This run uses the ASAP7 PDK with modified .lib files. The gates' delay, capacitance and power values were changed, so the results differ from those of the original ASAP7. The other PDK files (.lef, .gds, wire RC) are unchanged.

===== src/rtl/seq_stream_detector_ctrl_if.sv =====
// Word/result handshake bundle for seq_stream_detector_ctrl.
// master: word producer and result consumer. slave: the controller.
interface seq_stream_detector_ctrl_if #(
    parameter int WORD_W = 16,
    parameter int CNT_W  = 5
) ();
    logic              in_valid;
    logic              in_ready;
    logic [WORD_W-1:0] in_data;
    logic              out_valid;
    logic              out_ready;
    logic [CNT_W-1:0]  out_count;

    modport master (
        output in_valid, in_data, out_ready,
        input  in_ready, out_valid, out_count
    );

    modport slave (
        input  in_valid, in_data, out_ready,
        output in_ready, out_valid, out_count
    );
endinterface


===== src/rtl/seq_stream_detector_ctrl.sv =====
// Word-to-bit serializer feeding an overlapping sequence detector with a
// runtime-programmable pattern. The match count per word is returned over
// a valid/ready result handshake.
// Optional macro SEQ_CARRY_EN: history carries across words, so matches may
// span word boundaries (credited to the word holding their final bit).
module seq_stream_detector_ctrl #(
    parameter int               WORD_W  = 16,
    parameter int               PAT_W   = 4,
    parameter int               CNT_W   = 5,
    parameter logic [PAT_W-1:0] DEF_PAT = 4'b1011
) (
    input  logic                       clk,
    input  logic                       reset,
    seq_stream_detector_ctrl_if.slave  bus,
    input  logic                       cfg_we,
    input  logic [PAT_W-1:0]           cfg_pattern,
    output logic                       serial_bit,
    output logic                       match_pulse,
    output logic                       busy
);
    localparam int IDX_W = (WORD_W > 1) ? $clog2(WORD_W) : 1;

    localparam logic [1:0] ST_IDLE   = 2'd0;
    localparam logic [1:0] ST_SHIFT  = 2'd1;
    localparam logic [1:0] ST_REPORT = 2'd2;

    logic [1:0]        state;
    logic [PAT_W-1:0]  pattern;
    logic [PAT_W-1:0]  hist;
    logic [PAT_W-1:0]  hist_next;
    logic [IDX_W-1:0]  bit_idx;
    logic [WORD_W-1:0] shreg;
    logic [CNT_W-1:0]  count;
    logic              qualified;
    logic              match;
    logic              last_bit;
`ifdef SEQ_CARRY_EN
    logic              first_word;
`endif

    // Next history value and match decision for the bit being consumed.
    always_comb begin
        hist_next = {hist[PAT_W-2:0], shreg[WORD_W-1]};
        last_bit  = (bit_idx == IDX_W'(WORD_W - 1));
`ifdef SEQ_CARRY_EN
        // Only the first word after reset can start with a partial history.
        qualified = !first_word || (bit_idx >= IDX_W'(PAT_W - 1));
`else
        qualified = (bit_idx >= IDX_W'(PAT_W - 1));
`endif
        match     = (state == ST_SHIFT) && qualified && (hist_next == pattern);
    end

    // Controller state, serializer, history and match counter.
    always_ff @(posedge clk or posedge reset) begin
        if (reset) begin
            state       <= ST_IDLE;
            pattern     <= DEF_PAT;
            hist        <= '0;
            bit_idx     <= '0;
            shreg       <= '0;
            count       <= '0;
            serial_bit  <= 1'b0;
            match_pulse <= 1'b0;
`ifdef SEQ_CARRY_EN
            first_word  <= 1'b1;
`endif
        end else begin
            case (state)
                ST_IDLE: begin
                    match_pulse <= 1'b0;
                    if (cfg_we) begin
                        pattern <= cfg_pattern;
                    end
                    if (bus.in_valid) begin
                        shreg   <= bus.in_data;
                        count   <= '0;
                        bit_idx <= '0;
`ifndef SEQ_CARRY_EN
                        hist    <= '0;
`endif
                        state   <= ST_SHIFT;
                    end
                end
                ST_SHIFT: begin
                    shreg       <= shreg << 1;
                    hist        <= hist_next;
                    serial_bit  <= shreg[WORD_W-1];
                    bit_idx     <= bit_idx + IDX_W'(1);
                    match_pulse <= match;
                    if (match) begin
                        count <= count + CNT_W'(1);
                    end
                    if (last_bit) begin
                        state <= ST_REPORT;
`ifdef SEQ_CARRY_EN
                        first_word <= 1'b0;
`endif
                    end
                end
                ST_REPORT: begin
                    match_pulse <= 1'b0;
                    if (bus.out_ready) begin
                        state <= ST_IDLE;
                    end
                end
                default: state <= ST_IDLE;
            endcase
        end
    end

    // Handshake and status outputs decoded from state.
    always_comb begin
        bus.in_ready  = (state == ST_IDLE);
        bus.out_valid = (state == ST_REPORT);
        bus.out_count = count;
        busy          = (state != ST_IDLE);
    end
endmodule

===== src/flat_wrapper.sv =====
// flat-port wrapper written by rule: the top's interface ports become plain ports
module seq_stream_detector_ctrl_flat 
#(
    parameter int               WORD_W  = 16,
    parameter int               PAT_W   = 4,
    parameter int               CNT_W   = 5,
    parameter logic [PAT_W-1:0] DEF_PAT = 4'b1011
)
  (clk, reset, cfg_we, cfg_pattern, serial_bit, match_pulse, busy, bus_in_valid, bus_in_data, bus_out_ready, bus_in_ready, bus_out_valid, bus_out_count);
  seq_stream_detector_ctrl_if #(.WORD_W(WORD_W), .CNT_W(CNT_W)) bus_i ();
  input  logic clk;
  input  logic reset;
  input  logic cfg_we;
  input  logic [PAT_W-1:0] cfg_pattern;
  output logic serial_bit;
  output logic match_pulse;
  output logic busy;
  input wire logic [$bits(bus_i.in_valid)-1:0] bus_in_valid;
  input wire logic [$bits(bus_i.in_data)-1:0] bus_in_data;
  input wire logic [$bits(bus_i.out_ready)-1:0] bus_out_ready;
  output wire logic [$bits(bus_i.in_ready)-1:0] bus_in_ready;
  output wire logic [$bits(bus_i.out_valid)-1:0] bus_out_valid;
  output wire logic [$bits(bus_i.out_count)-1:0] bus_out_count;
  assign bus_i.in_valid = bus_in_valid;
  assign bus_i.in_data = bus_in_data;
  assign bus_i.out_ready = bus_out_ready;
  assign bus_in_ready = bus_i.in_ready;
  assign bus_out_valid = bus_i.out_valid;
  assign bus_out_count = bus_i.out_count;
  seq_stream_detector_ctrl #(.WORD_W(WORD_W), .PAT_W(PAT_W), .CNT_W(CNT_W), .DEF_PAT(DEF_PAT)) u_core (.clk(clk), .reset(reset), .bus(bus_i), .cfg_we(cfg_we), .cfg_pattern(cfg_pattern), .serial_bit(serial_bit), .match_pulse(match_pulse), .busy(busy));
endmodule

===== config.mk =====
export PLATFORM = asap7
export DESIGN_NAME = seq_stream_detector_ctrl_flat
export DESIGN_NICKNAME = d
export VERILOG_FILES = /design/src/rtl/seq_stream_detector_ctrl_if.sv /design/src/rtl/seq_stream_detector_ctrl.sv /design/src/flat_wrapper.sv
export SDC_FILE = /design/constraint.sdc
export NUM_CORES = 1
export LEC_CHECK = 0
export ABC_AREA = 1
export ABC_CLOCK_PERIOD_IN_PS = 350
export BUFFER_PORTS_ARGS = -buffer_cell BUFx3_ASAP7_75t_R
export CORE_UTILIZATION = 51
export CORNER = TC
export DETAILED_ROUTE_END_ITERATION = 10
export PLACE_DENSITY = 0.8
export SETUP_SLACK_MARGIN = 40.0
export SLEW_MARGIN = 20
export SYNTH_ARGS = -nofsm -noshare
export SYNTH_HDL_FRONTEND = slang
export SYNTH_SLANG_ARGS = --single-unit
export TC_NLDM_LIB_FILES = /design/modified/asap7sc7p5t_AO_RVT_TT_nldm_211120.lib /design/modified/asap7sc7p5t_INVBUF_RVT_TT_nldm_220122.lib /design/modified/asap7sc7p5t_OA_RVT_TT_nldm_211120.lib /design/modified/asap7sc7p5t_SIMPLE_RVT_TT_nldm_211120.lib /design/modified/asap7sc7p5t_SEQ_RVT_TT_nldm_220123.lib

===== constraint.sdc =====
# times in ps, capacitances in fF
create_clock -name clk -period 350 [get_ports clk]
set_input_delay 70 -clock clk [delete_from_list [all_inputs] [get_ports clk]]
set_output_delay 70 -clock clk [all_outputs]
set_load 2 [all_outputs]

===== asap7_excerpts/config.mk =====
# From asap7/config.mk (excerpt)
# The design's config.mk overrides what is set with ?=.
export DONT_USE_CELLS          = *x1p*_ASAP7* *xp*_ASAP7*
export DONT_USE_CELLS          += SDF* ICG*
export IO_PLACER_H             ?= M4
export IO_PLACER_V             ?= M5
export PLACE_DENSITY ?= 0.60
export MIN_ROUTING_LAYER       ?= M2
export MIN_CLK_ROUTING_LAYER   ?= M4
export MAX_ROUTING_LAYER       ?= M7

===== asap7_excerpts/tech.lef =====
# From asap7/lef/asap7_tech_1x_201209.lef (excerpt)
LAYER M2
  TYPE ROUTING ;
  DIRECTION HORIZONTAL ;
  WIDTH 0.018 ;
  PITCH 0.045 0.036 ;
END M2
LAYER M3
  TYPE ROUTING ;
  DIRECTION VERTICAL ;
  PITCH 0.036 ;
  WIDTH 0.018 ;
END M3
LAYER M4
  TYPE ROUTING ;
  DIRECTION HORIZONTAL ;
  PITCH 0.048 ;
  WIDTH 0.024 ;
END M4
LAYER M5
  TYPE ROUTING ;
  DIRECTION VERTICAL ;
  PITCH 0.048 ;
  WIDTH 0.024 ;
END M5
LAYER M6
  TYPE ROUTING ;
  DIRECTION HORIZONTAL ;
  PITCH 0.064 ;
  WIDTH 0.032 ;
END M6
LAYER M7
  TYPE ROUTING ;
  DIRECTION VERTICAL ;
  PITCH 0.064 ;
  WIDTH 0.032 ;
  TYPE ROUTING ;
  DIRECTION VERTICAL ;
END M7
# From asap7/lef/asap7sc7p5t_28_R_1x_220121a.lef (excerpt)
SITE asap7sc7p5t
  CLASS CORE ;
  SIZE 0.054 BY 0.270 ;
END asap7sc7p5t

===== asap7_excerpts/setRC.tcl =====
# From asap7/setRC.tcl (excerpt)
# kohm/um and fF/um, for estimates until the routed wires are extracted.
set_layer_rc -layer M2 -resistance 4.62311E-02 -capacitance 1.84542E-01
set_layer_rc -layer M3 -resistance 3.63251E-02 -capacitance 1.53955E-01
set_layer_rc -layer M4 -resistance 2.03083E-02 -capacitance 1.89434E-01
set_layer_rc -layer M5 -resistance 1.93005E-02 -capacitance 1.71593E-01
set_layer_rc -layer M6 -resistance 1.18619E-02 -capacitance 1.76146E-01
set_layer_rc -layer M7 -resistance 1.25311E-02 -capacitance 1.47030E-01
set_wire_rc -signal -resistance 3.23151E-02 -capacitance 1.73323E-01
set_wire_rc -clock -resistance 5.13971E-02 -capacitance 1.44549E-01

===== asap7_excerpts/modified/cells.lib =====
/* modified .lib (not the original values) */
/* Excerpt of the modified library that the flow read. Cells: for some kinds of gate, the type with
   the most instances after synthesis (run 1). It also covers part of the worst setup path after
   synthesis (run 1). Delay tables are given for some arcs of that path, cut to the rows and columns
   near its slews and loads. The other tables are samples, cut to their first index points. All
   files have the units and conditions of the first. Other cells, attributes and tables are omitted.
   */
/* /design/modified/asap7sc7p5t_AO_RVT_TT_nldm_211120.lib (modified) */
library (asap7sc7p5t_AO_RVT_TT_nldm_211120) {
  delay_model : table_lookup;
  capacitive_load_unit (1,ff);
  leakage_power_unit : "1pW";
  time_unit : "1ps";
  voltage_unit : "1V";
  nom_voltage : 0.7;
  lu_table_template (delay_template_7x7_x1) {
    variable_1 : input_net_transition;
    variable_2 : total_output_net_capacitance;
  }
  power_lut_template (power_template_7x7_x1) {
    variable_1 : input_transition_time;
    variable_2 : total_output_net_capacitance;
  }
  cell (AO21x1_ASAP7_75t_R) {
    area : 0.08748;
    leakage_power () {
      value : 137.106;
    }
    pin (Y) {
      direction : output;
      function : "(A1 * A2) + (B)";
      max_capacitance : 46.08;
      internal_power () {
        related_pin : "B";
        when : "(!A1 * !A2)";
        rise_power (power_template_7x7_x1) {
          index_1 ("5, 10, 20");
          index_2 ("0.72, 1.44");
          values ( \
            "0.068729, 0.0714857", \
            "0.0659002, 0.0685012", \
            "0.0631285, 0.0653206" \
          );
        }
      }
    }
    pin (A1) {
      direction : input;
      capacitance : 0.628308;
      rise_capacitance : 0.628308;
      fall_capacitance : 0.618651;
    }
    pin (A2) {
      direction : input;
      capacitance : 0.644123;
      rise_capacitance : 0.644123;
      fall_capacitance : 0.643659;
    }
    pin (B) {
      direction : input;
      capacitance : 0.644933;
      rise_capacitance : 0.637896;
      fall_capacitance : 0.644933;
    }
  }
  cell (AOI21x1_ASAP7_75t_R) {
    area : 0.11664;
    pin (Y) {
      direction : output;
      function : "(!A1 * !B) + (!A2 * !B)";
      max_capacitance : 23.04;
      timing () {
        related_pin : "A1";
        timing_sense : negative_unate;
        timing_type : combinational;
        cell_rise (delay_template_7x7_x1) {
          index_1 ("80, 160, 320");
          index_2 ("2.88, 5.76, 11.52");
          values ( \
            "31.7159, 44.8037, 66.9178", \
            "41.0757, 57.345, 83.975", \
            "54.2415, 75.5872, 108.897" \
          );
        }
      }
    }
    pin (A1) {
      direction : input;
      capacitance : 1.25715;
      rise_capacitance : 1.24168;
      fall_capacitance : 1.25715;
    }
    pin (A2) {
      direction : input;
      capacitance : 1.08852;
      rise_capacitance : 1.08852;
      fall_capacitance : 1.08759;
    }
    pin (B) {
      direction : input;
      capacitance : 1.28184;
      rise_capacitance : 1.28184;
      fall_capacitance : 1.27961;
    }
  }
}
/* /design/modified/asap7sc7p5t_INVBUF_RVT_TT_nldm_220122.lib (modified) */
library (asap7sc7p5t_INVBUF_RVT_TT_nldm_211120) {
  lu_table_template (delay_template_7x7_x1) {
    variable_1 : input_net_transition;
    variable_2 : total_output_net_capacitance;
  }
  cell (BUFx2_ASAP7_75t_R) {
    area : 0.0729;
    leakage_power () {
      value : 181.447;
    }
    pin (Y) {
      direction : output;
      function : "A";
      max_capacitance : 92.16;
    }
    pin (A) {
      direction : input;
      capacitance : 0.742648;
      rise_capacitance : 0.742648;
      fall_capacitance : 0.74258;
    }
  }
  cell (BUFx6f_ASAP7_75t_R) {
    area : 0.1458;
    pin (Y) {
      direction : output;
      function : "A";
      max_capacitance : 184.32;
      timing () {
        related_pin : "A";
        timing_sense : positive_unate;
        timing_type : combinational;
        cell_rise (delay_template_7x7_x1) {
          index_1 ("20, 40");
          index_2 ("5.76, 11.52, 23.04");
          values ( \
            "25.452, 30.3291, 39.4595", \
            "31.2693, 36.1999, 45.376" \
          );
        }
      }
    }
    pin (A) {
      direction : input;
      capacitance : 1.67199;
      rise_capacitance : 1.67035;
      fall_capacitance : 1.67199;
    }
  }
  cell (INVx1_ASAP7_75t_R) {
    area : 0.04374;
    leakage_power () {
      value : 78.7846;
    }
    pin (Y) {
      direction : output;
      function : "!A";
      max_capacitance : 46.08;
    }
    pin (A) {
      direction : input;
      capacitance : 0.743914;
      rise_capacitance : 0.743914;
      fall_capacitance : 0.743576;
    }
  }
  cell (INVx5_ASAP7_75t_R) {
    area : 0.10206;
    pin (Y) {
      direction : output;
      function : "!A";
      max_capacitance : 184.32;
      timing () {
        related_pin : "A";
        timing_sense : negative_unate;
        timing_type : combinational;
        cell_fall (delay_template_7x7_x1) {
          index_1 ("80, 160, 320");
          index_2 ("5.76, 11.52, 23.04");
          values ( \
            "32.767, 46.2501, 66.2941", \
            "43.0398, 61.4223, 89.2043", \
            "55.4081, 80.8467, 118.641" \
          );
        }
      }
    }
    pin (A) {
      direction : input;
      capacitance : 3.48899;
      rise_capacitance : 3.48834;
      fall_capacitance : 3.48899;
    }
  }
}
/* /design/modified/asap7sc7p5t_OA_RVT_TT_nldm_211120.lib (modified) */
library (asap7sc7p5t_OA_RVT_TT_nldm_211120) {
  lu_table_template (delay_template_7x7_x1) {
    variable_1 : input_net_transition;
    variable_2 : total_output_net_capacitance;
  }
  cell (OAI21x1_ASAP7_75t_R) {
    area : 0.11664;
    leakage_power () {
      value : 148.49;
    }
    pin (Y) {
      direction : output;
      function : "(!A1 * !A2) + (!B)";
      max_capacitance : 46.08;
      timing () {
        related_pin : "A1";
        timing_sense : negative_unate;
        timing_type : combinational;
        cell_rise (delay_template_7x7_x1) {
          index_1 ("5, 10");
          index_2 ("0.72, 1.44");
          values ( \
            "15.0841, 19.2448", \
            "17.299, 21.5014" \
          );
        }
      }
    }
    pin (A1) {
      direction : input;
      capacitance : 1.47949;
      rise_capacitance : 1.47949;
      fall_capacitance : 1.45908;
    }
    pin (A2) {
      direction : input;
      capacitance : 1.26682;
      rise_capacitance : 1.26682;
      fall_capacitance : 1.26672;
    }
    pin (B) {
      direction : input;
      capacitance : 1.66342;
      rise_capacitance : 1.66057;
      fall_capacitance : 1.66342;
    }
  }
}
/* /design/modified/asap7sc7p5t_SIMPLE_RVT_TT_nldm_211120.lib (modified) */
library (asap7sc7p5t_SIMPLE_RVT_TT_nldm_211120) {
  lu_table_template (delay_template_7x7_x1) {
    variable_1 : input_net_transition;
    variable_2 : total_output_net_capacitance;
  }
  power_lut_template (power_template_7x7_x1) {
    variable_1 : input_transition_time;
    variable_2 : total_output_net_capacitance;
  }
  cell (AND2x2_ASAP7_75t_R) {
    area : 0.08748;
    leakage_power () {
      value : 131.812;
    }
    pin (Y) {
      direction : output;
      function : "(A * B)";
      max_capacitance : 92.16;
      timing () {
        related_pin : "A";
        timing_sense : positive_unate;
        timing_type : combinational;
        cell_rise (delay_template_7x7_x1) {
          index_1 ("5, 10");
          index_2 ("1.44, 2.88, 5.76");
          values ( \
            "25.9005, 30.6765, 38.9745", \
            "27.515, 32.2766, 40.6065" \
          );
        }
      }
    }
    pin (A) {
      direction : input;
      capacitance : 0.734656;
      rise_capacitance : 0.734656;
      fall_capacitance : 0.714557;
    }
    pin (B) {
      direction : input;
      capacitance : 0.800009;
      rise_capacitance : 0.799558;
      fall_capacitance : 0.800009;
    }
  }
  cell (NAND2x2_ASAP7_75t_R) {
    area : 0.1458;
    pin (Y) {
      direction : output;
      function : "(!A) + (!B)";
      max_capacitance : 92.16;
      timing () {
        related_pin : "B";
        timing_sense : negative_unate;
        timing_type : combinational;
        cell_rise (delay_template_7x7_x1) {
          index_1 ("20, 40, 80, 160");
          index_2 ("1.44, 2.88, 5.76");
          values ( \
            "17.0825, 21.4875, 28.9578", \
            "22.8413, 28.7609, 38.2043", \
            "31.0231, 39.2402, 51.9551", \
            "42.7354, 54.0314, 71.4088" \
          );
        }
      }
    }
    pin (A) {
      direction : input;
      capacitance : 2.88307;
      rise_capacitance : 2.88307;
      fall_capacitance : 2.77131;
    }
    pin (B) {
      direction : input;
      capacitance : 3.05928;
      rise_capacitance : 3.05721;
      fall_capacitance : 3.05928;
    }
  }
  cell (NAND3x1_ASAP7_75t_R) {
    area : 0.16038;
    leakage_power () {
      value : 114.646;
    }
    pin (Y) {
      direction : output;
      function : "(!A) + (!B) + (!C)";
      max_capacitance : 46.08;
    }
    pin (A) {
      direction : input;
      capacitance : 1.94037;
      rise_capacitance : 1.93873;
      fall_capacitance : 1.94037;
    }
    pin (B) {
      direction : input;
      capacitance : 1.8905;
      rise_capacitance : 1.8905;
      fall_capacitance : 1.81076;
    }
    pin (C) {
      direction : input;
      capacitance : 1.812;
      rise_capacitance : 1.812;
      fall_capacitance : 1.72473;
    }
  }
  cell (NOR2x1_ASAP7_75t_R) {
    area : 0.08748;
    leakage_power () {
      value : 75.4978;
    }
    pin (Y) {
      direction : output;
      function : "(!A * !B)";
      max_capacitance : 46.08;
      timing () {
        related_pin : "B";
        timing_sense : negative_unate;
        timing_type : combinational;
        cell_rise (delay_template_7x7_x1) {
          index_1 ("10, 20, 40");
          index_2 ("0.72, 1.44, 2.88");
          values ( \
            "10.8791, 14.2569, 20.5771", \
            "13.7512, 17.7242, 24.2178", \
            "17.5567, 22.8636, 31.2039" \
          );
        }
      }
      internal_power () {
        related_pin : "B";
        rise_power (power_template_7x7_x1) {
          index_1 ("5, 10");
          index_2 ("0.72, 1.44");
          values ( \
            "0.161938, 0.165111", \
            "0.156803, 0.161687" \
          );
        }
      }
    }
    pin (A) {
      direction : input;
      capacitance : 1.31178;
      rise_capacitance : 1.2625;
      fall_capacitance : 1.31178;
    }
    pin (B) {
      direction : input;
      capacitance : 1.33251;
      rise_capacitance : 1.33251;
      fall_capacitance : 1.32927;
    }
  }
  cell (OR3x1_ASAP7_75t_R) {
    area : 0.08748;
    leakage_power () {
      value : 170.901;
    }
    pin (Y) {
      direction : output;
      function : "(A) + (B) + (C)";
      max_capacitance : 46.08;
      timing () {
        related_pin : "A";
        timing_sense : positive_unate;
        timing_type : combinational;
        cell_rise (delay_template_7x7_x1) {
          index_1 ("5, 10, 20");
          index_2 ("0.72, 1.44");
          values ( \
            "20.6223, 25.3657", \
            "23.2196, 27.9541", \
            "27.6759, 32.4218" \
          );
        }
      }
    }
    pin (A) {
      direction : input;
      capacitance : 0.668405;
      rise_capacitance : 0.668405;
      fall_capacitance : 0.666036;
    }
    pin (B) {
      direction : input;
      capacitance : 0.62496;
      rise_capacitance : 0.61217;
      fall_capacitance : 0.62496;
    }
    pin (C) {
      direction : input;
      capacitance : 0.625283;
      rise_capacitance : 0.611299;
      fall_capacitance : 0.625283;
    }
  }
  cell (TIEHIx1_ASAP7_75t_R) {
    area : 0.04374;
    leakage_power () {
      value : 0.73654;
    }
    pin (H) {
      direction : output;
      function : "1";
    }
  }
  cell (XOR2x2_ASAP7_75t_R) {
    area : 0.16038;
    leakage_power () {
      value : 351.764;
    }
    pin (Y) {
      direction : output;
      function : "(A * !B) + (!A * B)";
      max_capacitance : 92.16;
      timing () {
        related_pin : "A";
        timing_sense : positive_unate;
        timing_type : combinational;
        when : "!B";
        cell_rise (delay_template_7x7_x1) {
          index_1 ("5, 10, 20");
          index_2 ("1.44, 2.88, 5.76");
          values ( \
            "30.0125, 35.1025, 43.8259", \
            "31.5842, 36.6707, 45.394", \
            "34.4984, 39.5612, 48.2541" \
          );
        }
      }
    }
    pin (A) {
      direction : input;
      capacitance : 1.39046;
      rise_capacitance : 1.26711;
      fall_capacitance : 1.39046;
    }
    pin (B) {
      direction : input;
      capacitance : 1.46777;
      rise_capacitance : 1.46777;
      fall_capacitance : 1.45615;
    }
  }
}
/* /design/modified/asap7sc7p5t_SEQ_RVT_TT_nldm_220123.lib (modified) */
library (asap7sc7p5t_SEQ_RVT_TT_nldm_220123) {
  lu_table_template (delay_template_7x7) {
    variable_1 : input_net_transition;
    variable_2 : total_output_net_capacitance;
  }
  power_lut_template (passive_power_template_7x1) {
    variable_1 : input_transition_time;
  }
  cell (DFFASRHQNx1_ASAP7_75t_R) {
    area : 0.37908;
    leakage_power () {
      value : 372.236;
    }
    pin (QN) {
      direction : output;
      function : "IQN";
      max_capacitance : 46.08;
      timing () {
        related_pin : "CLK";
        timing_sense : non_unate;
        timing_type : rising_edge;
        cell_rise (delay_template_7x7) {
          index_1 ("5, 10");
          index_2 ("2.88, 5.76, 11.52, 23.04");
          values ( \
            "78.6519, 95.7215, 125.098, 180.763", \
            "80.7438, 97.8145, 127.192, 182.855" \
          );
        }
      }
    }
    pin (CLK) {
      direction : input;
      capacitance : 0.569366;
      rise_capacitance : 0.569366;
      fall_capacitance : 0.567148;
      internal_power () {
        when : "(!D * !RESETN * !SETN * !QN)";
        rise_power (passive_power_template_7x1) {
          index_1 ("5, 10, 20");
          values ( \
            "0.168219, 0.166388, 0.163314" \
          );
        }
      }
    }
    pin (D) {
      direction : input;
      capacitance : 0.690865;
      rise_capacitance : 0.690865;
      fall_capacitance : 0.687269;
    }
    pin (RESETN) {
      direction : input;
      capacitance : 0.909942;
      rise_capacitance : 0.909942;
      fall_capacitance : 0.906909;
    }
    pin (SETN) {
      direction : input;
      capacitance : 1.32772;
      rise_capacitance : 1.32501;
      fall_capacitance : 1.32772;
    }
    ff (IQN,IQNN) {
      clear : "!SETN";
      clocked_on : "CLK";
      next_state : "!D";
      preset : "!RESETN";
    }
  }
}

The following results are with the modified .lib, not the original.
# [The excerpt's cells in the synthesized netlist (run 1)]
[synth_cell_usage] cell_type="NOR2x1" count=39 area_um2=3.412
[synth_cell_usage] cell_type="DFFASRHQNx1" count=36 area_um2=13.647
[synth_cell_usage] cell_type="AO21x1" count=25 area_um2=2.187
[synth_cell_usage] cell_type="INVx1" count=20 area_um2=0.875
[synth_cell_usage] cell_type="AOI21x1" count=19 area_um2=2.216
[synth_cell_usage] cell_type="AND2x2" count=16 area_um2=1.400
[synth_cell_usage] cell_type="BUFx2" count=6 area_um2=0.437
[synth_cell_usage] cell_type="XOR2x2" count=4 area_um2=0.642
[synth_cell_usage] cell_type="BUFx6f" count=2 area_um2=0.292
[synth_cell_usage] cell_type="OAI21x1" count=2 area_um2=0.233
[synth_cell_usage] cell_type="NAND3x1" count=1 area_um2=0.160
[synth_cell_usage] cell_type="NAND2x2" count=1 area_um2=0.146
[synth_cell_usage] cell_type="INVx5" count=1 area_um2=0.102
[synth_cell_usage] cell_type="OR3x1" count=1 area_um2=0.087
[synth_cell_usage] cell_type="TIEHIx1" count=1 area_um2=0.044
[synth_cell_usage] cell_type="types not in the excerpt (10)" count=24 area_um2=3.076
[synth_cell_usage] cell_type="total" count=198 area_um2=28.956

# [Cell delays on the worst setup path before layout (run 1)]
# No wires, ideal clock.
[synth_path_start] path_type="reg2reg" launch_clk_at_ps=0.0
[synth_arcs] cell_type="DFFASRHQNx1" arc="CLK to QN" edge_in_out="rise to rise" in_slew_ps=0.0 load_fF=6.66 arc_delay_ps=98.2
[synth_arcs] cell_type="INVx5" arc="A to Y" edge_in_out="rise to fall" in_slew_ps=85.4 load_fF=6.09 arc_delay_ps=34.3
[synth_arcs] cell_type="NAND2x2" arc="B to Y" edge_in_out="fall to rise" in_slew_ps=40.1 load_fF=3.10 arc_delay_ps=29.5
[synth_arcs] cell_type="BUFx6f" arc="A to Y" edge_in_out="rise to rise" in_slew_ps=32.2 load_fF=12.13 arc_delay_ps=34.4
[synth_arcs] cell_type="AOI211x1" arc="C to Y" edge_in_out="rise to fall" in_slew_ps=25.8 load_fF=6.87 arc_delay_ps=32.8
[synth_arcs] cell_type="AOI21x1" arc="A1 to Y" edge_in_out="fall to rise" in_slew_ps=89.2 load_fF=6.59 arc_delay_ps=49.5
[synth_arcs] cell_type="NOR2x1" arc="A to Y" edge_in_out="rise to fall" in_slew_ps=66.9 load_fF=1.33 arc_delay_ps=29.4
[synth_arcs] cell_type="NOR2x1" arc="B to Y" edge_in_out="fall to rise" in_slew_ps=30.1 load_fF=0.69 arc_delay_ps=15.5
[synth_capture] arrival_ps=323.6 required_ps=317.1 slack_ps=-6.5

The following results are with the modified .lib, not the original.
==> results_tabular.tex, run 1 <==
\begin{tabular}{lr}
\hline
Metric & Value \\
\hline
\multicolumn{2}{l}{\textbf{Critical path}} \\
Capturing element type of the critical path & primary output \\
Arrival time of the worst setup path & 274 ps \\
Type of the worst setup path & reg -> out \\
Setup crit start kind & flop \\
Worst setup path startpoint & u\_core.state[0]\$\_DFFE\_PP0P\_ \\
Maximum net fanout on the critical path & 2 \\
Worst flop-to-flop path startpoint & u\_core.state[0]\$\_DFFE\_PP0P\_ \\
Req. time, crit path & 280 ps \\
\multicolumn{2}{l}{\textbf{Yosys}} \\
Avg Inst Size Synth & 0.1462 um2 \\
Syn. warnings & 1 \\
Number of instances in the synthesized netlist & 198 \\
Number of distinct standard cells referenced by the synthesized netlist & 25 \\
FF+latch count, synth & 36 \\
Sequential fraction of the synthesis area & 47.13\% \\
Netlist area before placement & 28.96 um2 \\
\multicolumn{2}{l}{\textbf{Clock network}} \\
Skew-Pair Late Insertion Delay & 68 ps \\
Number of sinks handled by clock tree synthesis & 36 \\
Number of clock buffers inserted by TritonCTS & 5 \\
Clock transition at the registers of the reported paths & 47 ps \\
Quantity of hold-fixing buffers added after cts & 0 \\
Buffer type at the clock tree root & BUFx2 \\
Maximum root-to-sink buffer count & 2 \\
Depth of the CTS H-tree & 2 \\
CTS tree & built \\
\multicolumn{2}{l}{\textbf{Final layout}} \\
Growth of design area from synthesis to finish & 33.33\% \\
Layout Utilization & 70.56\% \\
Fin nets & 324 \\
Inserted Diodes & 0 \\
Fill cells & 302 \\
Share of cells above drive strength 1 & 37.00\% \\
\multicolumn{2}{l}{\textbf{Min path}} \\
Startpoint of the worst hold path & cfg\_pattern[0] \\
Worst hold-check path type & in -> reg \\
\multicolumn{2}{l}{\textbf{Floorplanning}} \\
Core Region & 54.72 um2 \\
Die Span Y & 9.535 um \\
Die area & 90.92 um2 \\
Rows & 27 \\
Initial core utilization & 52.92\% \\
Number of top-level pins & 35 \\
Die Span X & 9.535 um \\
\multicolumn{2}{l}{\textbf{Drt}} \\
Detailed Route Iter0 Violations & 28 \\
Average vias per placed instance & 6.076 \\
Detailed-route wire length per cell & 1.551 um \\
Count of vias placed by the detailed router & 2151 \\
Final antenna-violating net count & 0 \\
Wirelength, routed & 549 um \\
Remaining design rule violation count & 0 \\
Pre-Repair DR Iteration Count & 2 \\
\multicolumn{2}{l}{\textbf{Place}} \\
DP HPWL & 384 um \\
Worst Setup Slack post-DPL & 21.02 ps \\
Port-buffer cells & 34 \\
Final weighted congestion in routability-driven placement & 0.5190 \\
\multicolumn{2}{l}{\textbf{Global routing}} \\
Global routing M2 resource utilization & 15.91\% \\
Vias in the first global route & 2025 \\
M4 usage & 2.572\% \\
All-layer global routing usage & 7.582\% \\
Wire length of the first global-routing pass & 874 um \\
Largest net degree at the start of global routing & 24 \\
Total gr overflow & 0 \\
Routing usage on M3 & 15.56\% \\
Routing layer with the top usage in global route & M2 \\
\multicolumn{2}{l}{\textbf{Outcome}} \\
Run status & finished, final reports clean \\
\multicolumn{2}{l}{\textbf{Timing}} \\
Least setup slack across all paths after layout & 5.909 ps \\
Worst Tran Pin Value & 126.1 ps \\
Maximum clock rate & 2906 MHz \\
Setup repair after global routing missed its margin & yes \\
Number of max-slew violations in the final report & 0 \\
Final cycle utilization of the critical path & 98.31\% \\
Slew headroom & 60.60\% \\
Min cycle time layout & 344.1 ps \\
\# setup viols final & 0 \\
Clock skew after layout & 7.471 ps \\
Count of endpoints failing hold in the final timing report & 0 \\
\multicolumn{2}{l}{\textbf{Power and ir drop}} \\
Pwr dens & 17900 nW/um2 \\
Peak supply drop & 4.503 mV \\
P\_leak & 31.94 nW \\
Power after layout & 0.6912 mW \\
\multicolumn{2}{l}{\textbf{Job}} \\
Count of maximum capacitance violations & 0 \\
\hline
\end{tabular}
==> area by class of cell <==
type                    count  area [um2]  area share, %
flip-flops and latches     36       13.65          35.35
multi-input cells         129       13.47          34.89
repair buffers             67       6.255          16.20
well taps                  54       1.575          4.079
tie cells                  36       1.575          4.079
inverters                  23       1.225          3.172
clock buffers               7      0.7144          1.850
clock inverters             1     0.07290         0.1888
repair inverters            1     0.07290         0.1888
==> state kept, by name (all words and copies together), names as in the netlist <==
| register | count |
|---|---|
| u_core.pattern | 4 |
| u_core.bit_idx | 4 |
| u_core.serial_bit | 1 |
| u_core.match_pulse | 1 |
| u_core.state | 2 |
| u_core.shreg | 16 |
| u_core.hist | 3 |
| u_core.bus.out_count | 5 |
==> timing repair <==
action | in CTS | in global routing
cloned | 0 | 3
pin swaps | 2 | 4
setup endpoints to repair | 29 | 28
setup buffers | 10 | 7
resized for setup | 14 | 6
==> synthesized netlist by cell type (all sizes together) <==
| cell type | count | share of area [%] |
|---|---|---|
| AND2 | 16 | 4.8 |
| INV | 23 | 3.8 |
| NAND3 | 1 | 0.55 |
| AO22 | 1 | 0.45 |
| AND3 | 2 | 0.60 |
| AO21 | 25 | 7.6 |
| OA21 | 2 | 0.70 |
| NAND2 | 2 | 0.81 |
| OAI22 | 1 | 0.50 |
| AOI21 | 19 | 7.7 |
| NOR2 | 39 | 12 |
| OR3 | 1 | 0.30 |
| TIEHI | 1 | 0.15 |
| OAI21 | 2 | 0.81 |
| NOR3 | 2 | 1.1 |
| AO32 | 5 | 2.0 |
| BUF | 9 | 2.8 |
| AOI211 | 7 | 4.2 |
| DFFASRHQN | 36 | 47 |
| XOR2 | 4 | 2.2 |
==> kinds of logic after synthesis <==
family,synth area share (%)
xor gates and xnor gates,2.216
and+or+nand+nor,19.99
buffers and inverters,6.596
other,0.1511
AOI/OAI and AO/OA,23.92
DFF,47.13
==> critical path, cell delays in order, from the launching register on <==
cell	delay (ps)
DFFASRHQNx1	89
BUFx3	36
INVx5	18
BUFx6f	24
NOR2x2	12
BUFx3	26
==> per-layer routing <==
layer,wire [um],vias to the layer above
M1,-,813
M2,189,1183
M3,284,128
M4,48,27
M5,25,0
M6,0,0
M7,0,-
==> through the flow <==
step | TNS [ps] | cells | hold slack (ps) | cell area [um2]
floorplan | -26.53 | 233 | 75.20 | 30.56
global placement | 0 | 326 | 81.42 | 35.63
detailed placement | 0 | 326 | 82.40 | 35.63
CTS | 0 | 344 | 8.537 | 37.62
global route | -0.3356 | 354 | 5.431 | 38.61
finish | 0 | 354 | 9.308 | 38.61
==> cell usage in the layout (no fill, tap or decap), types with 4 or more instances in the layout <==
cell type,synthesis,layout
XOR2x2,4,4
BUFx6f,2,6
AOI21x1,19,19
BUFx2,6,6
INVx1,20,13
BUFx3,1,58
AND2x2,16,16
AO21x1,25,25
DFFASRHQNx1,36,36
AO32x1,5,5
INVx2,2,8
TIEHIx1,1,36
AOI211x1,7,7
NOR2x1,39,37
==> power by group <==
part           switching (mW)  total (mW)  internal, mW
logic                   0.286       0.442         0.156
clock network          0.0492      0.0727        0.0235
registers              0.0505       0.176         0.126
==> final timing paths <==
path / end / slack [ps] / depth (start not counted)
setup / recovery: bus_out_valid / 6 / 5
hold / removal: u_core.pattern[0]$_DFFE_PP1P_ / 9 / 2
setup reg to reg: u_core.bus.out_count[4]$_DFFE_PP0P_ / 26 / 8
hold reg to reg: u_core.shreg[3]$_DFFE_PP0P_ / 73 / 2
max in group asynchronous: u_core.shreg[6]$_DFFE_PP0P_ / 214 / 3
min in group asynchronous: u_core.hist[1]$_DFFE_PP0P_ / 16 / 2
Power figures use the tool's default switching activity.
==> inputs of run 2 (changes only) <==
Settings changed: GPL_TIMING_DRIVEN set to 0.
The following results are with the modified .lib, not the original.
==> run 2 against run 1 <==
Compared with the run above: routed wire length down 7.3%; cell count shrank 1.4%; design area is 0.72% higher; critical path type is now reg -> reg.
==> results_tabular.tex, run 2 (synthesized netlist as in run 1, its figures left out) <==
\begin{tabular}{lr}
\hline
Metric & Value \\
\hline
\multicolumn{2}{l}{\textbf{Outcome}} \\
Run status & finished, final reports clean \\
\multicolumn{2}{l}{\textbf{Clock network}} \\
Maximum root-to-sink buffer count & 2 \\
Clock transition at the registers of the reported paths & 44 ps \\
Skew-Pair Late Insertion Delay & 66 ps \\
Depth of the CTS H-tree & 2 \\
Buffer type at the clock tree root & BUFx2 \\
Quantity of hold-fixing buffers added after cts & 0 \\
Number of sinks handled by clock tree synthesis & 36 \\
CTS tree & built \\
Number of clock buffers inserted by TritonCTS & 5 \\
\multicolumn{2}{l}{\textbf{Final layout}} \\
Layout Utilization & 71.06\% \\
Inserted Diodes & 0 \\
Share of cells above drive strength 1 & 38.31\% \\
Storage cell area & 13.65 um2 \\
Growth of design area from synthesis to finish & 34.29\% \\
Fin nets & 319 \\
Most frequent standard cell in the layout excluding fill and tap cells & BUFx3 \\
Max reg flops & 16 \\
Largest Register & u\_core.shreg \\
Commonest non-fill, non-tap cells in the layout & BUFx3 (48), DFFASRHQNx1 (36), TIEHIx1 (36) \\
Finished Layout Cells & 349 \\
Summed area of non-filler cells in the final layout & 38.88 um2 \\
Fill cells & 277 \\
Multi-input gate area in the final layout & 13.84 um2 \\
\multicolumn{2}{l}{\textbf{Timing}} \\
Final setup TNS & 0 ps \\
\# setup viols final & 0 \\
Final cycle utilization of the critical path & 96.30\% \\
Min cycle time layout & 337.1 ps \\
Slew headroom & 37.15\% \\
Number of max-slew violations in the final report & 0 \\
Maximum clock rate & 2967 MHz \\
Setup repair after global routing missed its margin & yes \\
Count of endpoints failing hold in the final timing report & 0 \\
Clock skew after layout & 6.871 ps \\
Worst Tran Pin Value & 201.1 ps \\
\multicolumn{2}{l}{\textbf{Critical path}} \\
Arrival time of the worst setup path & 381 ps \\
Register-to-Register Setup Slack & 13 ps \\
Slowest cell delay on critical path & 97 ps \\
Type of the worst setup path & reg -> reg \\
Setup crit start kind & flop \\
Maximum net fanout on the critical path & 5 \\
CP cell instances & BUFx6f > INVx8 > NAND2x2 > BUFx6f > AOI211x1 > AOI21x1 > NOR2x1 > NOR2x1 \\
Req. time, crit path & 394 ps \\
Capturing element type of the critical path & flop \\
Cell with the largest stage delay on the worst path & DFFASRHQNx1 \\
\multicolumn{2}{l}{\textbf{Drt}} \\
Pre-Repair DR Iteration Count & 3 \\
Wirelength, routed & 509 um \\
Detailed-route wire length per cell & 1.458 um \\
Average vias per placed instance & 5.880 \\
Count of vias placed by the detailed router & 2052 \\
Remaining design rule violation count & 0 \\
Final antenna-violating net count & 0 \\
Detailed Route Iter0 Violations & 43 \\
\multicolumn{2}{l}{\textbf{Power and ir drop}} \\
Pwr dens & 17800 nW/um2 \\
P\_leak & 32.57 nW \\
Peak supply drop & 4.042 mV \\
\multicolumn{2}{l}{\textbf{Place}} \\
Port-buffer cells & 34 \\
Final weighted congestion in routability-driven placement & 0.5293 \\
Placement-stage cell area & 35.12 um2 \\
Instance count after placement with tap cells included & 321 \\
DP HPWL & 363.5 um \\
\multicolumn{2}{l}{\textbf{Global routing}} \\
Total gr overflow & 0 \\
Largest net degree at the start of global routing & 37 \\
All-layer global routing usage & 7.255\% \\
Routing layer with the top usage in global route & M3 \\
Vias in the first global route & 2055 \\
Routing usage on M3 & 15.03\% \\
M4 usage & 2.389\% \\
Global routing M2 resource utilization & 14.96\% \\
Wire length of the first global-routing pass & 844 um \\
\multicolumn{2}{l}{\textbf{Floorplanning}} \\
Die area & 90.92 um2 \\
Core Region & 54.72 um2 \\
Die Span X & 9.535 um \\
Rows & 27 \\
Initial core utilization & 52.92\% \\
Die Span Y & 9.535 um \\
Number of top-level pins & 35 \\
\multicolumn{2}{l}{\textbf{Min path}} \\
Worst hold-check path type & in -> reg \\
\multicolumn{2}{l}{\textbf{Job}} \\
Count of maximum capacitance violations & 0 \\
\hline
\end{tabular}
==> run 2: area by class of cell <==
cell class                 instances  share of cell area, %
tap                               54                  4.049
buffer                             9                  3.037
tie                               36                  4.049
timing repair buffer              54                  13.05
multi-input combinational        129                  35.58
clock buffer                       8                  1.762
inverter                          23                  3.375
sequential                        36                  35.10
==> run 2: power by group <==
group	internal (mW)	total (mW)	switching [mW]
registers	0.126	0.178	0.0517
clock network	0.0198	0.0654	0.0456
logic	0.159	0.449	0.290
==> run 2: final timing paths <==
check / start / endpoint / cells past startpoint
max: u_core.state[0]$_DFFE_PP0P_ / u_core.bus.out_count[0]$_DFFE_PP0P_ / 8
max reg2reg: u_core.state[0]$_DFFE_PP0P_ / u_core.bus.out_count[0]$_DFFE_PP0P_ / 8
min in group asynchronous: reset / u_core.state[0]$_DFFE_PP0P_ / 2
max in group asynchronous: reset / u_core.pattern[3]$_DFFE_PP1P_ / 2
min: cfg_pattern[3] / u_core.pattern[3]$_DFFE_PP1P_ / 2
min reg2reg: u_core.shreg[8]$_DFFE_PP0P_ / u_core.shreg[9]$_DFFE_PP0P_ / 2
==> run 2: layer usage <==
| layer | routed length (um) | vias up |
|---|---|---|
| M1 | - | 803 |
| M2 | 182 | 1118 |
| M3 | 253 | 105 |
| M4 | 41 | 26 |
| M5 | 31 | 0 |
| M6 | 0 | 0 |
| M7 | 0 | - |
==> run 2: critical path: cells and delay by family, from the launching register on <==
| kind | cells | cell delay (ps) |
|---|---|---|
| and+or+nand+nor | 3 | 75 |
| buffers and inverters | 3 | 79 |
| DFF | 1 | 97 |
| AOI/OAI and AO/OA | 2 | 60 |
==> run 2: what timing repair did <==
item                       4_1_cts  5_1_grt
resized for setup               18       19
setup endpoints to repair       32       25
pin swaps                        3        3
setup buffers                   17        1
cloned                           0        2
==> run 2: per-stage QoR <==
stage	hold WS, ps	setup WS (ps)	total power [mW]
after CTS	10.80	14.19	0.6668
final	12.00	12.93	0.6920
after detailed placement	81.82	-29.54	0.5496
after global routing	9.064	3.471	0.7201
after floorplan	75.20	-5.306	0.4898
after global placement	81.47	-28.40	0.5451
==> inputs of run 3 (changes only) <==
Settings changed: ABC_CLOCK_PERIOD_IN_PS 350 to 397, CORE_UTILIZATION 51 to 61, PLACE_DENSITY 0.8 to 0.89, REMOVE_ABC_BUFFERS set to 1.
Clock period 350 ps to 397 ps, I/O delays scaled along.
The following results are with the modified .lib, not the original.
==> run 3 against run 2 <==
Compared with the run above: clock-buffer cell count unchanged; register-to-register slack improved by 33 ps; utilization up 8.0 points; critical path depth fell by 5; die area down 13%; power down 18%; cell count fell by 6.0%.
==> results_tabular.tex, run 3 (synthesized netlist as in run 1, its figures left out) <==
\begin{tabular}{lr}
\hline
Metric & Value \\
\hline
\multicolumn{2}{l}{\textbf{Floorplanning}} \\
Core Region & 46.29 um2 \\
Die Span Y & 8.889 um \\
Initial core utilization & 62.55\% \\
Die Span X & 8.889 um \\
Rows & 25 \\
Die area & 79.01 um2 \\
Number of top-level pins & 35 \\
\multicolumn{2}{l}{\textbf{Timing}} \\
Clock skew after layout & 7.682 ps \\
Worst Tran Pin Value & 117.6 ps \\
Hold slack & 17.77 ps \\
Slew headroom & 63.25\% \\
Least setup slack across all paths after layout & 31.22 ps \\
Final cycle utilization of the critical path & 92.14\% \\
Maximum clock rate & 2734 MHz \\
Setup repair after global routing missed its margin & yes \\
Min cycle time layout & 365.8 ps \\
Final setup TNS & 0 ps \\
Count of endpoints failing hold in the final timing report & 0 \\
Number of max-slew violations in the final report & 0 \\
\# setup viols final & 0 \\
\multicolumn{2}{l}{\textbf{Clock network}} \\
Clock transition at the registers of the reported paths & 46 ps \\
Buffer type at the clock tree root & BUFx2 \\
Number of sinks handled by clock tree synthesis & 36 \\
Number of clock buffers inserted by TritonCTS & 5 \\
CTS tree & built \\
Depth of the CTS H-tree & 2 \\
Maximum root-to-sink buffer count & 2 \\
Skew-Pair Late Insertion Delay & 68 ps \\
\multicolumn{2}{l}{\textbf{Drt}} \\
Detailed-route wire length per cell & 1.546 um \\
Routed length on M3 & 263 um \\
Routed length on M4 & 46 um \\
Average vias per placed instance & 6.012 \\
Count of vias placed by the detailed router & 1972 \\
Final antenna-violating net count & 0 \\
Remaining design rule violation count & 0 \\
Detailed-routing wirelength on M2 & 168 um \\
Wirelength, routed & 507 um \\
Pre-Repair DR Iteration Count & 2 \\
Detailed Route Iter0 Violations & 36 \\
\multicolumn{2}{l}{\textbf{Critical path}} \\
Req. time, crit path & 318 ps \\
Setup crit start kind & flop \\
Maximum net fanout on the critical path & 3 \\
Type of the worst setup path & reg -> out \\
Capturing element type of the critical path & primary output \\
Arrival time of the worst setup path & 286 ps \\
Reg2reg path depth & 5 \\
\multicolumn{2}{l}{\textbf{Global routing}} \\
Largest net degree at the start of global routing & 34 \\
Vias in the first global route & 1978 \\
Total gr overflow & 0 \\
Wire length of the first global-routing pass & 837 um \\
All-layer global routing usage & 8.365\% \\
\multicolumn{2}{l}{\textbf{Power and ir drop}} \\
P\_leak & 28.91 nW \\
Pwr dens & 15580 nW/um2 \\
Peak supply drop & 4.279 mV \\
Power after layout & 0.5699 mW \\
\multicolumn{2}{l}{\textbf{Place}} \\
Worst Setup Slack post-DPL & -112.1 ps \\
Final weighted congestion in routability-driven placement & 0.5228 \\
DP HPWL & 349.8 um \\
Port-buffer cells & 34 \\
\multicolumn{2}{l}{\textbf{Outcome}} \\
Run status & finished, final reports clean \\
\multicolumn{2}{l}{\textbf{Final layout}} \\
Fill cells & 208 \\
Share of cells above drive strength 1 & 30.58\% \\
Max reg flops & 16 \\
Storage cell area & 13.65 um2 \\
Fin nets & 302 \\
Largest Register & u\_core.shreg \\
Multi-input gate area in the final layout & 13.43 um2 \\
Commonest non-fill, non-tap cells in the layout & BUFx3 (44), NOR2x1 (38), DFFASRHQNx1 (36), TIEHIx1 (36), AO21x1 (24) \\
Inserted Diodes & 0 \\
Growth of design area from synthesis to finish & 26.33\% \\
Most frequent standard cell in the layout excluding fill and tap cells & BUFx3 \\
\multicolumn{2}{l}{\textbf{Job}} \\
Count of maximum capacitance violations & 0 \\
\multicolumn{2}{l}{\textbf{Min path}} \\
Worst hold-check path type & in -> reg \\
Hold Crit Depth & 2 \\
\hline
\end{tabular}
==> run 3: changes by cell type in the layout (fill, tap and decap cells not counted), sizes merged <==
cell / before / now
BUF: 71 / 54
==> run 3: worst max-delay path, cell delays in order (launching register included) <==
cell and delay, ps:
DFFASRHQNx1 111, AND2x2 55, BUFx3 29, BUFx6f 22
==> run 3: what timing repair did <==
| action | 4_1_cts | 5_1_grt |
|---|---|---|
| gates resized for setup | 10 | 4 |
| pin swaps | 4 | 1 |
| hold buffers | 0 | 0 |
| setup endpoints to repair | 28 | 10 |
| setup buffers | 9 | 2 |
==> run 3: per-stage QoR <==
stage	cell area (um2)	std cells	utilization, %
final	36.58	328	79.02
after global routing	36.58	328	79.02
after CTS	36.29	326	78.39
after detailed placement	34.35	309	74.20
after global placement	34.10	308	73.67
after floorplan	29.67	224	-
==> run 3: layout make-up <==
type | instances | area share, %
Multi-Input combinational cell | 129 | 36.71
Tie cell | 36 | 4.305
Timing Repair Buffer | 46 | 11.48
Inverter | 23 | 3.627
Clock buffer | 8 | 2.591
Tap cell | 50 | 3.986
Sequential cell | 36 | 37.31
==> run 3: path summary, 6_finish.rpt <==
check                                                 start                            end  slack [ps]
worst max register to register  u_core.state[0]$_DFFE_PP0P_    u_core.state[1]$_DFFE_PP0P_          46
worst min register to register  u_core.shreg[6]$_DFFE_PP0P_    u_core.shreg[7]$_DFFE_PP0P_          72
min in group asynchronous                             reset   u_core.shreg[10]$_DFFE_PP0P_          23
max in group asynchronous                             reset  u_core.pattern[3]$_DFFE_PP1P_         258
worst max-delay path            u_core.state[0]$_DFFE_PP0P_                   bus_in_ready          31
worst min-delay path                         cfg_pattern[1]  u_core.pattern[1]$_DFFE_PP1P_          18
==> run 3: power by group <==
part / internal [mW] / switching [mW]
registers: 0.111 / 0.0490
clock network: 0.0283 / 0.0421
logic: 0.107 / 0.233
==> run 3: metal layers <==
layer  track usage (%)  vias to the layer above  share of wire (%)
M1                   -                      769                  -
M2               17.01                     1058                 33
M3               17.35                      111                 52
M4               2.854                       34                9.1
M5               3.710                        0                5.7
M6                   0                        0                  0
M7                   0                        -                  0
